`src/rtl/regfile_wb_queue_pkg.sv`:
```
// Shared types and sizes for the register-file writeback queue.
package regfile_wb_queue_pkg;
  localparam int REG_ADDR_W = 4;
  localparam int DATA_W     = 16;
  localparam int WBQ_DEPTH  = 4;

  typedef struct packed {
    logic [REG_ADDR_W-1:0] reg_addr;
    logic [DATA_W-1:0]     data;
  } wbq_entry_t;
endpackage

```
`src/rtl/regfile_wb_match.sv`:
```
// Scans in-flight writes (index 0 oldest) for one read address; newest match wins.
// Data selection exists only when REGFILE_WB_BYPASS_EN is defined.
module regfile_wb_match
  import regfile_wb_queue_pkg::*;
#(
  parameter int N = WBQ_DEPTH + 1
) (
  input  wbq_entry_t [N-1:0]      ents,
  input  logic [N-1:0]            vld,
  input  logic [REG_ADDR_W-1:0]   addr,
  output logic                    hit,
  output logic [DATA_W-1:0]       data
);

`ifndef REGFILE_WB_BYPASS_EN
  logic unused_data;
  always_comb begin
    unused_data = 1'b0;
    for (int i = 0; i < N; i++) begin
      unused_data = unused_data ^ (^ents[i].data);
    end
  end
`endif

  always_comb begin
    hit  = 1'b0;
    data = '0;
    for (int i = 0; i < N; i++) begin
      if (vld[i] && (ents[i].reg_addr == addr)) begin
        hit = 1'b1;
`ifdef REGFILE_WB_BYPASS_EN
        data = ents[i].data;
`endif
      end
    end
  end

endmodule

```
`src/rtl/regfile_wb_queue.sv`:
```
// In-order writeback queue driving the register file write port, with in-flight hazard reporting.
// Optional newest-data forwarding is compiled in with REGFILE_WB_BYPASS_EN.
module regfile_wb_queue
  import regfile_wb_queue_pkg::*;
#(
  parameter int DEPTH = WBQ_DEPTH
) (
  input  logic                  clk,
  input  logic                  rst,
  input  logic                  wb_valid,
  input  logic [REG_ADDR_W-1:0] wb_reg,
  input  logic [DATA_W-1:0]     wb_data,
  output logic                  wb_ready,
  input  logic                  wr_hold,
  output logic                  WriteReg,
  output logic [REG_ADDR_W-1:0] DstReg,
  output logic [DATA_W-1:0]     DstData,
  input  logic [REG_ADDR_W-1:0] SrcReg1,
  input  logic [REG_ADDR_W-1:0] SrcReg2,
  output logic                  pend1,
  output logic                  pend2,
  output logic [DATA_W-1:0]     fwd_data1,
  output logic [DATA_W-1:0]     fwd_data2
);

  localparam int AW = $clog2(DEPTH);
  localparam int CW = AW + 1;
  localparam int N  = DEPTH + 1;

  wbq_entry_t      mem [DEPTH];
  logic [AW-1:0]   rd_ptr;
  logic [AW-1:0]   wr_ptr;
  logic [CW-1:0]   count;
  logic            push;
  logic            pop;

  wbq_entry_t [N-1:0] ents;
  logic [N-1:0]       vld;

  assign wb_ready = (count != CW'(DEPTH));
  assign push     = wb_valid && wb_ready;
  assign pop      = (count != '0) && !wr_hold;

  always_ff @(posedge clk) begin
    if (push) begin
      mem[wr_ptr] <= '{reg_addr: wb_reg, data: wb_data};
    end
  end

  always_ff @(posedge clk) begin
    if (rst) begin
      rd_ptr   <= '0;
      wr_ptr   <= '0;
      count    <= '0;
      WriteReg <= 1'b0;
      DstReg   <= '0;
      DstData  <= '0;
    end else begin
      if (push) wr_ptr <= wr_ptr + AW'(1);
      if (pop)  rd_ptr <= rd_ptr + AW'(1);
      count    <= count + CW'(push) - CW'(pop);
      WriteReg <= pop;
      if (pop) begin
        DstReg  <= mem[rd_ptr].reg_addr;
        DstData <= mem[rd_ptr].data;
      end
    end
  end

  // Age order: output register first, then queue from head to tail.
  always_comb begin
    ents[0] = '{reg_addr: DstReg, data: DstData};
    vld[0]  = WriteReg;
    for (int k = 0; k < DEPTH; k++) begin
      ents[k+1] = mem[rd_ptr + AW'(k)];
      vld[k+1]  = (CW'(k) < count);
    end
  end

  regfile_wb_match #(.N(N)) u_match1 (
    .ents (ents),
    .vld  (vld),
    .addr (SrcReg1),
    .hit  (pend1),
    .data (fwd_data1)
  );

  regfile_wb_match #(.N(N)) u_match2 (
    .ents (ents),
    .vld  (vld),
    .addr (SrcReg2),
    .hit  (pend2),
    .data (fwd_data2)
  );

endmodule

```
`config.mk`:
```
export PLATFORM = ihp-sg13g2
export DESIGN_NAME = regfile_wb_queue
export DESIGN_NICKNAME = d
export VERILOG_FILES = /design/src/rtl/regfile_wb_queue_pkg.sv /design/src/rtl/regfile_wb_match.sv /design/src/rtl/regfile_wb_queue.sv
export SDC_FILE = /design/constraint.sdc
export NUM_CORES = 1
export LEC_CHECK = 0
export BUFFER_PORTS_ARGS = -buffer_cell sg13g2_buf_2
export CAP_MARGIN = 20
export CORE_AREA = 30 30 206 209
export DETAILED_ROUTE_END_ITERATION = 10
export DIE_AREA = 0 0 236 239
export PLACE_DENSITY = 0.53
export SYNTH_ARGS = -nofsm -noshare
export SYNTH_HDL_FRONTEND = slang
export SYNTH_SLANG_ARGS = --single-unit
```
`constraint.sdc`:
```
create_clock -name clk -period 1.5 [get_ports clk]
set_clock_uncertainty 0.1 [all_clocks]
set_input_delay 0 -clock clk [delete_from_list [all_inputs] [get_ports clk]]
set_output_delay 0 -clock clk [all_outputs]
set_load 0.01 [all_outputs]
```
Word level (Yosys, flattened, before mapping). Memories as Yosys holds them, arrays and structs flattened. A register that Yosys moved wholly into a read port is not among the register bits. Cells that the tools add are included.

Bitwise logic cells: 0. Reduce and logical (&&, ||, !) cells: 14. Multiplexer cells: 14. Shift operators: 0. Equal/unequal tests: 11. Multiply operators: 0. Order comparisons: 4. $add $sub $neg: 6. Divide/modulo/power cells: 0.

Operator list (number): 4-bit equality test (10); 1-bit logical AND (12); 1-bit two-way mux (12); 1-bit by 3-bit < comparator with 1-bit output, first input constant (2); 2-bit by 3-bit < comparator with 1-bit output, first input constant (2); 2-bit by 1-bit adder with 2-bit output, second input constant (2); 2-bit adder, second input constant (2); 2-bit two-way mux (2); 3-bit by 1-bit adder with 3-bit output (1); 3-bit inequality test, second input constant (1); 3-bit nonzero test (1); 3-bit by 1-bit subtractor with 3-bit output (1); 1-bit zero test (1).

Bits in read-only memories: 0. Register bits after elaboration: 28. Word-level logic and storage cells: 56. Memories: 1. Input bits: 32. Bits in writable memories: 80. Latch bits: 0.

Memory list: mem (words 4, width 20, read ports 4, clocked after Yosys merged registers in 1, wr ports 1, line regfile_wb_queue.sv:30) `wbq_entry_t mem [DEPTH];`.

Depth between registers and ports, before layout. Gate-level depths: netlist of the first run.

Word-level depth: 7. Gate-level depth with buffers: 8. Depth with buffers taken out: 5.

Hierarchy. A second synthesis of the first run with hierarchy kept.

Cell total of the unflattened synthesis: 552. Area, all modules: 12359.6 um^2.

By module, submodules not included: regfile_wb_queue (cells an instance 454, area each 11263.8 um^2, instances 1); regfile_wb_match (cells an instance 49, area each 547.9 um^2, instances 2).

Least setup slack after synthesis of the first run. OpenSTA, ideal clock, no wires.

Kind: register -> register. Start point: register with a tool-made name. End point: register DstData[6], read port of mem. Stages on the path, launching flop included: 6. Slack: 0.360 ns. Data arrival time: 0.914 ns. Library setup time: 0.126 ns. Path through: dfrbpq_1 -> buf_16 -> buf_2 -> mux4_1 -> nand2_1 -> a21oi_1.

RTL lines: end: declaration (line regfile_wb_queue.sv:17) `output logic [DATA_W-1:0] DstData,`.

==> results.md, run 1 <==
Outcome:
- The run finished, with violations left.
- The checks that failed: max-fanout violations.

Global route:
- The via count of the first global-routing pass came to 4091.
- The global-route wire length before repair is 29500 um.
- The pin count of the biggest net entering global routing is 17.
- The overall routing resource usage is 0.0466.
- The leftover overflow at the end of global routing is 0.
- The initial antenna violation count is 0.

Critical path:
- The critical path is of the reg -> out type.
- Of all nets on the critical path, the largest fanout is 6.
- The worst setup path is captured at a primary output.
- The data arrival time of the critical path is 1.40 ns.
- The kind of launch point of the worst setup path is a flop.
- At the worst endpoint, the required time is 1.40 ns.

Synthesis:
- Counting distinct cell types in the post-synthesis netlist gives 33.
- The synthesized area per cell is 22.5 sq um.
- Summing every instance area after synthesis gives 0.0107 sq mm.
- After synthesis the netlist holds a flip-flop and latch count of 110.
- The most used flip-flop cell after synthesis is sg13g2_dfrbpq_1.
- Synthesis produced a netlist whose cell count is 475.
- For this run, the register share of the synthesized area comes to 0.504.
- For this run, the number of Yosys warnings is 1.

Route:
- The via-per-instance ratio is 5.46.
- Dividing the detail-routed wire length by the instance count gives 28.7 um.
- Before antenna repair, the detailed router went through 5 iterations.
- The Metal2 routed wirelength after detailed routing is 10100 um.
- The DRC violation count after routing is 0.
- Summing over every cut layer, the via total after detailed routing is 3659.
- The count of nets left with antenna violations once routing finished came out at 0.
- In this run, the number of DRC markers left after iteration 0 of detailed routing was 107.
- The Metal3 routed wirelength is 9020 um.
- For this block, the routed nets add up to 19200 um of wire.
- Wire segments on Metal4 add up to 115 um in the final route.

Timing:
- For the pin with the worst max-slew slack, the measured transition is 0.448 ns.
- The max-fanout violation count is 1.
- In the finished design, the share of the clock period the worst path needs comes to 0.998.
- The time the worst path needs with I/O delays and setup is 1.50 ns.
- Setup repair after global routing could not meet its margin everywhere.
- The final-report hold violation count came to 0.
- The worst hold slack after final layout is 0.156 ns.
- Setup violations remaining at the end of the flow were counted as 0.
- The sum of negative setup slack is 0 ns.
- The headroom to the max-slew limit is 0.821.
- Derived from the worst setup path, the maximum achievable clock frequency is 668 MHz.
- The count of final max-slew check failures is 0.

Placement:
- Port buffering added 55 buffers.
- Routability-driven placement finished with a final weighted congestion of 0.551.
- The post-detailed-placement cell area is 0.0116 sq mm.
- After legalization and detailed placement, the total HPWL measured 15200 um.

Floorplanning:
- The flow inserted 0 tap cells.
- The number of ports placed on the die boundary is 88.
- The die covers 0.0564 sq mm.
- The floorplan has 47 rows.
- The core area is 0.0312 sq mm.
- The initial utilization of the core area, before any placement, comes to 0.343.
- The die extent in y is 239 um.
- The die is 236 um wide.

Finish:
- In the layout the commonest cells are 110 x sg13g2_tiehi, 107 x sg13g2_dfrbpq_1, 80 x sg13g2_mux2_1, 62 x sg13g2_buf_2, 44 x sg13g2_nand2_1.
- For this run, the post-layout net count is 702.
- The most common cell after layout, fill and taps aside is sg13g2_tiehi.
- The design area is 0.0128 sq mm.
- Of the cells placed in the final design, the portion with a size suffix greater than 1 is 0.140.
- The post-layout utilization of the core is 0.411.
- Relative to the synthesized area, the layout overhead comes to 20.0%.
- The final antenna diode count is 0.

Power:
- The maximum vdd ir drop is 0.00971 V.
- In this run the power density over the cells is 731 mW/mm^2.
- For this design the static power due to leakage is 1230 nW.

CTS:
- The clock tree from TritonCTS is built.
- The clock slew seen by the registers of the worst setup and hold paths is 0.03 ns.
- The count of H-tree levels built during CTS is 4.
- The TritonCTS buffer count is 17.
- The clock network latency to the later pin of the worst-skew pair is 0.30 ns.
- The maximum buffer depth of the clock tree is 2.
- The tree is rooted in a sg13g2_buf_8.
- The clock net in this run drives a total of 110 sinks.

Run:
- Across the run, the number of max-cap violations was 0.

Min path:
- The tightest min-delay check is of the in -> reg type.
[sequential cells by signal (all words and copies together), names as in the netlist, named ones only]
| signal | flops |
|---|---|
| wr_ptr | 2 |
| rd_ptr | 2 |
| DstData | 16 |
| DstReg | 4 |
| count | 3 |
| WriteReg | 1 |
| mem | 80 |
[cells in the mapped netlist, types with 2 or more instances]
library cell,instances,area share
sg13g2_a21oi_1,24,0.020
sg13g2_buf_1,65,0.044
sg13g2_buf_16,4,0.017
sg13g2_buf_2,6,0.0051
sg13g2_buf_4,6,0.0081
sg13g2_buf_8,7,0.015
sg13g2_dfrbpq_1,110,0.50
sg13g2_mux2_1,80,0.14
sg13g2_mux4_1,32,0.11
sg13g2_nand2_1,44,0.030
sg13g2_nand2b_1,3,0.0025
sg13g2_nand3_1,10,0.0085
sg13g2_nand4_1,3,0.0031
sg13g2_nor2_1,9,0.0061
sg13g2_nor2_2,2,0.0020
sg13g2_nor3_1,8,0.0068
sg13g2_o21ai_1,3,0.0025
sg13g2_or2_1,2,0.0017
sg13g2_xnor2_1,22,0.030
sg13g2_xor2_1,22,0.030
[metal layers]
| layer | part of all wire | GRT usage | vias to the layer above |
|---|---|---|---|
| Metal5 | 0 | 0 | - |
| Metal4 | 0.0060 | 0 | 0 |
| Metal3 | 0.47 | 0.0786 | 29 |
| Metal2 | 0.52 | 0.110 | 1652 |
| Metal1 | - | - | 1978 |
[per-stage QoR]
step,worst slack (ns),std cells,total power [mW]
after floorplan,0.360,615,6.59
after global placement,0.100,617,6.88
after detailed placement,0.0975,617,6.91
after CTS,-0.0245,669,9.45
after global routing,-0.107,670,9.77
final,0.00373,670,9.38
[cells by family after synthesis]
| logic type | share of synthesized area |
|---|---|
| xor+xnor | 0.0597 |
| compound gates | 0.0265 |
| other cells | 0.00136 |
| simple gates | 0.0687 |
| flops | 0.504 |
| mux | 0.250 |
| buf+inv | 0.0902 |
[timing repair]
item / CTS / global route
hold endpoints to repair: 99 / 0
setup endpoints to repair: 2 / 2
pin swaps: 4 / 4
resized for setup: 4 / 1
setup buffers: 9 / 1
hold buffers: 24 / 0
[worst max-delay path: stages, from the launching register on]
cell,delay [ns]
sg13g2_dfrbpq_2,0.25
sg13g2_mux4_1,0.32
sg13g2_xnor2_1,0.12
sg13g2_nand3_1,0.05
sg13g2_nor3_1,0.04
sg13g2_or4_1,0.21
sg13g2_buf_2,0.10
[final cells by class]
type / count / area [sq um]
clock buffer: 17 / 749
tie: 142 / 1030
clock inverter: 2 / 10.9
multi-input combinational: 274 / 4350
timing repair buffer: 124 / 1300
inverter: 1 / 5.44
sequential: 110 / 5390
fill: 1855 / 18400
[final timing paths]
kind	depth (start not counted)	slack [ns]	from	to
max reg2reg	5	0.13	flop	DstData[8]
max	6	0.004	flop	pend2
min	3	0.16	rst	rd_ptr[0]
min reg2reg	2	0.20	DstData[14]	DstData[14]
[power breakdown]
part	internal (mW)	total (mW)	switching, mW
Sequential	4.83	5.13	0.298
Combinational	1.09	1.82	0.732
Clock	1.60	2.44	0.833
Note: power is estimated with default switching activity, not from simulation.
==> run 2: changes to the inputs <==
--- a/config.mk
+++ b/config.mk
@@ -7,10 +7,12 @@
 export LEC_CHECK = 0
 export BUFFER_PORTS_ARGS = -buffer_cell sg13g2_buf_2
 export CAP_MARGIN = 20
-export CORE_AREA = 30 30 206 209
+export CORE_AREA = 30 30 167 170
+export CTS_CLUSTER_DIAMETER = 100
 export DETAILED_ROUTE_END_ITERATION = 10
-export DIE_AREA = 0 0 236 239
-export PLACE_DENSITY = 0.53
+export DIE_AREA = 0 0 197 200
+export PLACE_DENSITY = 0.82
+export SETUP_SLACK_MARGIN = 0.15
 export SYNTH_ARGS = -nofsm -noshare
 export SYNTH_HDL_FRONTEND = slang
 export SYNTH_SLANG_ARGS = --single-unit
==> run 2 against run 1 <==
The run ends with max-fanout violations, negative setup slack unresolved. Clock power decreased by 40%. Via count increased by 2.4%. Register-to-register slack improved by 0.10 ns. Power shrank 9.4%. Non-clock buffer count up 8. Critical endpoint unchanged.
==> results.md, run 2 (synthesized netlist as in run 1, its figures left out) <==
Outcome:
- The flow ran to the end, but the final reports show violations.
- The final reports fail on max-fanout violations, negative setup slack.

Global route:
- The global-route wire length before repair is 29100 um (-1.3%).
- The overall routing resource usage is 0.0655 (+0.0190).
- The pin count of the biggest net entering global routing is 17 (unchanged).
- The via count of the first global-routing pass is 4049 (-1.0%).
- The leftover overflow at the end of global routing was 0 (unchanged).
- The initial antenna violation count is 0 (unchanged).

CTS:
- The count of H-tree levels built during CTS is 4 (unchanged).
- The clock network latency to the later pin of the worst-skew pair is 0.34 ns (+0.04 ns).
- The clock net sink count came to 110 (unchanged).
- The maximum buffer depth of the clock tree is 2 (unchanged).
- The TritonCTS buffer count was 17 (unchanged).
- The clock tree from TritonCTS is built.
- The tree is rooted in a sg13g2_buf_4.
- The clock slew seen by the registers of the worst setup and hold paths came to 0.04 ns (about the same).

Critical path:
- The path depth of the worst reg2reg path is 6 (+1).
- The startpoint of the lowest-slack register-to-register path is count[0].
- The destination of the critical timing path is pend2.
- The kind of critical path is reg -> out.
- The worst register-to-register path ends at mem[3][18].
- The worst setup path is launched from a flop.
- In this run the worst setup path begins at rd_ptr[0].
- The register-to-register setup slack was 0.23 ns (+0.10 ns).
- The required arrival time at the worst endpoint is 1.40 ns (about the same).
- The maximum fanout count along the critical path is 6 (unchanged).
- The endpoint class of the critical path is a primary output.
- The data arrival time of the critical path came to 1.46 ns (+0.06 ns).

Timing:
- The period utilization was 1.04 (+0.0450).
- The time the worst path needs with I/O delays and setup was 1.56 ns (+0.0675 ns).
- The count of endpoints failing setup in the final report is 2 (+2).
- The highest attainable clock frequency is 639 MHz (-4.3%).
- The final critical-path setup slack came to -0.0637 ns (-0.0675 ns).
- The transition time of the tightest slew-check pin is 0.281 ns (-0.167 ns).
- The final-report hold violation count is 0 (unchanged).
- The headroom to the max-slew limit is 0.888 (+0.0665).
- Setup repair after global routing could not meet its margin everywhere.
- The count of final max-slew check failures came to 0 (unchanged).
- The max-fanout violation count is 1 (unchanged).

Route:
- The DRC violation count after routing is 0 (unchanged).
- The Metal3 routed wirelength is 8400 um (-6.9%).
- The via-per-instance ratio was 5.53 (+1.2%).
- The total via count after detailed routing is 3746 (+2.4%).
- The count of routing violations after the opening detailed-route iteration is 144 (+35%).
- The number of iterations in the first detailed-routing pass is 4 (-1).
- The Metal4 wire length is 246 um (+110%).
- The post-detailed-route count of antenna-violating nets is 0 (unchanged).
- The Metal2 routed wirelength after detailed routing is 10600 um (+4.9%).
- The sum of routed wire length over all layers was 19200 um (about the same).
- The detailed-route wire length per cell is 28.3 um (-1.1%).

Placement:
- The final RePlAce weighted congestion was 0.552 (+0.35%).
- The number of input and output port buffers inserted is 55 (unchanged).
- The minimum setup slack after placement is 0.0714 ns (-0.0261 ns).
- The total instance count after detailed placement is 618 (+0.16%).
- The post-detailed-placement cell area was 0.0116 sq mm (+0.38%).
- The post-DP HPWL is 15000 um (-1.5%).

Power:
- The power density relative to cell area came to 674 mW/mm^2 (-7.7%).
- The leakage power is 459 nW (-63%).
- The cell-internal power is 6.75 mW (-10%).
- The total power consumption of the routed design was 8.50 mW (-9.4%).
- The proportion of total power due to net switching is 0.206 (+0.00751).
- The clock group share of total power is 0.173 (-0.087).
- The switching power summed over all nets is 1.75 mW (-6.0%).
- The combinational share of power is 0.220 (+0.026).
- The maximum vdd ir drop was 0.00993 V (+2.3%).
- The sequential share of power is 0.607 (+0.060).

Floorplanning:
- The well tap count came to 0 (unchanged).
- The die extent in y is 200 um (-16%).
- The area of the die came to 0.0394 sq mm (-30%).
- The width of the die came to 197 um (-17%).
- The number of ports placed on the die boundary is 88 (unchanged).
- The standard-cell row count came to 36 (-23%).
- The core area was 0.0186 sq mm (-41%).
- The starting density of the core is 0.577 (+0.234).

Min path:
- The path class of the lowest-slack min-delay path is in -> reg.

Finish:
- The area growth from synthesis to final layout is 17.8%.
- The count of nets after finishing is 710 (+1.1%).
- The flip-flop count of the largest register, all copies and words added came to 80 (unchanged).
- In the final layout, the registers with the most flip-flops are mem: 80 flops, DstData: 16 flops, DstReg: 4 flops.
- The final antenna diode count was 0 (unchanged).
- The post-layout utilization of the core came to 0.679 (+0.268).
- The share of final-layout standard cells stronger than drive strength 1 is 0.156 (+0.0160).
- The top cell types in the final layout, fill and taps aside, are 110 x sg13g2_tiehi, 106 x sg13g2_dfrbpq_1, 80 x sg13g2_mux2_1, 66 x sg13g2_buf_2, 44 x sg13g2_nand2_1.
- The most common cell after layout, fill and taps aside is sg13g2_tiehi.
- The register with the most flip-flops in the final layout is mem.
- The design area was 0.0126 sq mm (-1.8%).
- The count of non-filler cells in the finished layout came to 678 (+1.2%).

Run:
- The max-capacitance violation count was 0 (unchanged).
-- run 2: cell types whose count changed in the layout (fill, tap and decap cells not counted), moves of 2 or more --
cell / before / now
sg13g2_or2_1: 2 / 0
sg13g2_or2_2: 0 / 2
sg13g2_buf_16: 16 / 0
sg13g2_buf_8: 5 / 23
sg13g2_buf_4: 1 / 4
sg13g2_buf_2: 62 / 66
-- run 2: worst min-delay path by stage --
stage                     slack [ns]    endpoint  depth (start not counted)        from
after global routing            0.11  DstData[3]                          3         rst
after detailed placement        0.10   wr_ptr[1]                          2         rst
after global placement          0.10   wr_ptr[0]                          2         rst
after floorplan                 0.03   mem[0][0]                          1  wb_data[0]
final                           0.12  DstData[2]                          3         rst
after CTS                       0.10   wr_ptr[1]                          3         rst
-- run 2: power by group through the flow --
| stage | clock, mW | sequential, mW | combinational (mW) |
|---|---|---|---|
| after floorplan | 0 | 5.04 | 1.55 |
| after global placement | 0 | 5.16 | 1.69 |
| after detailed placement | 0 | 5.20 | 1.74 |
| after CTS | 1.50 | 5.15 | 1.83 |
| after global routing | 1.60 | 5.21 | 2.01 |
| final | 1.47 | 5.16 | 1.87 |
-- run 2: cell type report --
class | count | area, sq um
flip-flops and latches | 110 | 5400
clock buffers | 17 | 392
inverters | 1 | 5.44
fillers | 831 | 5950
clock inverters | 2 | 10.9
multi-input cells | 274 | 4350
tie cells | 142 | 1030
repair buffers | 132 | 1420
-- run 2: worst max-delay path, cell delays in order, from the launching register on --
cell,delay (ns)
sg13g2_dfrbpq_2,0.23
sg13g2_buf_8,0.10
sg13g2_buf_1,0.09
sg13g2_mux4_1,0.26
sg13g2_xor2_1,0.11
sg13g2_nor3_1,0.05
sg13g2_or4_1,0.19
sg13g2_buf_2,0.09
-- run 2: per-stage QoR --
| stage | setup TNS (ns) | hold slack, ns |
|---|---|---|
| finish | -0.0899 | 0.116 |
| global route | -0.283 | 0.111 |
| CTS | -0.0827 | 0.105 |
| detailed placement | 0 | 0.101 |
| global placement | 0 | 0.101 |
| floorplan | 0 | 0.0291 |
-- run 2: metal layers --
metal | vias up | GRT usage | part of all wire
Metal5 | - | 0 | 0
Metal4 | 0 | 0 | 0.013
Metal3 | 38 | 0.102 | 0.44
Metal2 | 1714 | 0.168 | 0.55
Metal1 | 1994 | - | -
-- run 2: timing repair --
action	CTS	global route
pin swaps	6	4
gates resized for setup	12	7
setup buffers	9	9
hold buffers	23	0
setup endpoints to repair	58	69
endpoints found under the hold margin	110	0
==> run 3: changes to the inputs <==
--- a/config.mk
+++ b/config.mk
@@ -7,10 +7,12 @@
 export LEC_CHECK = 0
 export BUFFER_PORTS_ARGS = -buffer_cell sg13g2_buf_2
 export CAP_MARGIN = 20
-export CORE_AREA = 30 30 167 170
+export CELL_PAD_IN_SITES_DETAIL_PLACEMENT = 0
+export CELL_PAD_IN_SITES_GLOBAL_PLACEMENT = 1
+export CORE_AREA = 30 30 179 182
 export CTS_CLUSTER_DIAMETER = 100
 export DETAILED_ROUTE_END_ITERATION = 10
-export DIE_AREA = 0 0 197 200
+export DIE_AREA = 0 0 209 212
 export PLACE_DENSITY = 0.82
 export SETUP_SLACK_MARGIN = 0.15
 export SYNTH_ARGS = -nofsm -noshare
==> run 3 against run 2 <==
The run still ends with max-fanout violations, negative setup slack unresolved. Register-to-register slack lost 0.02 ns. Setup slack improved by 0.056 ns. Sequential power about the same.
==> results.md, run 3 (synthesized netlist as in run 1, its figures left out) <==
CTS:
- The clock slew seen by the registers of the worst setup and hold paths was 0.03 ns (about the same).
- The maximum buffer depth of the clock tree is 2 (unchanged).
- The cell at the root of the clock tree is sg13g2_buf_8.
- The clock network latency to the later pin of the worst-skew pair came to 0.30 ns (-0.04 ns).
- The clock net sink count is 110 (unchanged).
- TritonCTS built the clock tree.
- The TritonCTS buffer count is 17 (unchanged).
- The count of H-tree levels built during CTS is 4 (unchanged).

Timing:
- The transition time of the tightest slew-check pin came to 0.260 ns (-0.0217 ns).
- The count of endpoints failing setup in the final report is 1 (-1).
- The final critical-path setup slack came to -0.00771 ns (+0.0560 ns).
- The time the worst path needs with I/O delays and setup came to 1.51 ns (-0.0560 ns).
- The highest attainable clock frequency came to 663 MHz (+3.7%).
- The sum of negative setup slack is -0.00771 ns (+0.0822 ns).
- The period utilization is 1.01 (-0.0374).
- The count of final max-slew check failures is 0 (unchanged).
- The headroom to the max-slew limit is 0.896 (+0.00864).
- The max-fanout violation count came to 1 (unchanged).
- The final-report hold violation count is 0 (unchanged).
- Setup repair after global routing could not meet its margin everywhere.

Floorplanning:
- The width of the die came to 209 um (+6.1%).
- The well tap count is 0 (unchanged).
- The die extent in y is 212 um (+6.0%).
- The core area was 0.0224 sq mm (+21%).
- The number of ports placed on the die boundary is 88 (unchanged).
- The starting density of the core was 0.477 (-0.0996).
- The standard-cell row count is 40 (+11%).
- The area of the die came to 0.0443 sq mm (+12%).

Power:
- The leakage power was 680 nW (+48%).
- The maximum vdd ir drop is 0.00573 V (-42%).
- The power density relative to cell area is 725 mW/mm^2 (+7.5%).

Route:
- The number of iterations in the first detailed-routing pass came to 4 (unchanged).
- The count of routing violations after the opening detailed-route iteration was 150 (+4.2%).
- The sum of routed wire length over all layers was 19200 um (+0.16%).
- The detailed-route wire length per cell is 28.0 um (-1.2%).
- The via-per-instance ratio is 5.52 (about the same).
- The DRC violation count after routing is 0 (unchanged).
- The total via count after detailed routing is 3795 (+1.3%).
- The post-detailed-route count of antenna-violating nets is 0 (unchanged).

Placement:
- The post-DP HPWL came to 15200 um (+1.6%).
- The number of input and output port buffers inserted is 55 (unchanged).
- The final RePlAce weighted congestion is 0.597 (+8.1%).
- The post-detailed-placement cell area is 0.0116 sq mm (-0.34%).
- The total instance count after detailed placement is 621 (+0.49%).
- The minimum setup slack after placement is 0.134 ns (+0.0631 ns).

Global route:
- The pin count of the biggest net entering global routing was 17 (unchanged).
- The via count of the first global-routing pass was 4082 (+0.82%).
- The initial antenna violation count is 0 (unchanged).
- The overall routing resource usage was 0.0578 (-0.00776).
- The leftover overflow at the end of global routing came to 0 (unchanged).
- The global-route wire length before repair came to 29000 um (-0.30%).

Finish:
- The share of final-layout standard cells stronger than drive strength 1 came to 0.154 (-0.00205).
- The count of nets after finishing came to 719 (+1.3%).
- The largest registers in the layout are mem: 80 flops, DstData: 16 flops, DstReg: 4 flops.
- The largest register by flop count is mem.
- The final antenna diode count is 0 (unchanged).
- The library cell used most frequently in the layout, excluding fill and tap cells, is sg13g2_tiehi.
- Leaving out fill and tap cells, the most frequent cells in the layout are 110 x sg13g2_tiehi, 107 x sg13g2_dfrbpq_1, 80 x sg13g2_mux2_1, 65 x sg13g2_buf_2, 44 x sg13g2_nand2_1.
- The flip-flop count of the largest register, all copies and words added is 80 (unchanged).
- The post-layout utilization of the core is 0.580 (-0.0997).
- The design area is 0.0130 sq mm (+3.2%).
- The count of non-filler cells in the finished layout is 687 (+1.3%).
- Relative to the synthesized area, the layout overhead comes to 21.5%.
- The number of fill cells in the layout is 1145 (+38%).

Critical path:
- The data arrival time of the critical path is 1.41 ns (-0.05 ns).
- The required arrival time at the worst endpoint was 1.40 ns (about the same).
- The maximum fanout count along the critical path is 8 (+2).
- The worst setup path is launched from a flop.
- The critical path in this run is classified as reg -> out.
- The endpoint class of the critical path is a primary output.

Outcome:
- The run finished, with violations left.
- The checks that failed: max-fanout violations, negative setup slack.

Run:
- The max-capacitance violation count is 0 (unchanged).

Min path:
- The path class of the lowest-slack min-delay path is in -> reg.
[run 3: cell types whose count changed in the layout (fill, tap and decap cells not counted)]
cell	delta
sg13g2_dfrbpq_2	-1
sg13g2_buf_2	-1
sg13g2_buf_8	-20
sg13g2_buf_16	+16
sg13g2_buf_1	+10
sg13g2_dlygate4sd3_1	+1
sg13g2_nor3_2	+3
sg13g2_nor3_1	-3
sg13g2_dfrbpq_1	+1
sg13g2_buf_4	+3
[run 3: power breakdown]
part | internal (mW) | total [mW] | switching, mW
combinational | 1.10 | 1.87 | 0.769
clock | 1.60 | 2.40 | 0.804
sequential | 4.83 | 5.14 | 0.312
total | 7.53 | 9.42 | 1.88
[run 3: stage by stage]
step	hold WS (ns)	total power, mW
floorplan	0.0291	6.59
CTS	0.138	9.43
global placement	0.0796	6.86
global route	0.153	9.78
finish	0.149	9.42
detailed placement	0.0792	6.92
[run 3: timing repair]
action,CTS,global route
setup endpoints to repair,24,62
hold buffers,24,0
endpoints found under the hold margin,102,0
pin swaps,5,6
gates resized for setup,9,12
setup buffers,13,10
[run 3: cell type report]
type / count / area, sq um / area share
timing repair buffer: 141 / 1440 / 0.111
tie: 142 / 1030 / 0.0793
inverter: 1 / 5.44 / 0.000419
clock buffer: 17 / 749 / 0.0576
sequential: 110 / 5390 / 0.415
clock inverter: 2 / 10.9 / 0.000837
multi-input combinational: 274 / 4370 / 0.336
[run 3: critical path, stage by stage, from the launching register on]
cell and delay [ns]:
sg13g2_dfrbpq_2 0.27, sg13g2_mux4_1 0.31, sg13g2_xnor2_1 0.11, sg13g2_nand3_1 0.10, sg13g2_nor3_1 0.11, sg13g2_or4_1 0.12, sg13g2_buf_2 0.08
[run 3: worst paths after layout]
| path | from | endpoint | slack, ns | cells past startpoint |
|---|---|---|---|---|
| setup / recovery | rd_ptr[1] | pend2 | -0.008 | 6 |
| hold / removal | rst | count[0] | 0.15 | 3 |
| setup reg to reg | flop | DstData[15] | 0.21 | 5 |
| hold reg to reg | DstData[14] | DstData[14] | 0.20 | 2 |
[run 3: routing by layer]
metal / track usage / wire, um / vias to the layer above
Metal5: 0 / 0 / -
Metal4: 0 / 336 / 0
Metal3: 0.0899 / 8200 / 48
Metal2: 0.148 / 10700 / 1728
Metal1: - / - / 2019
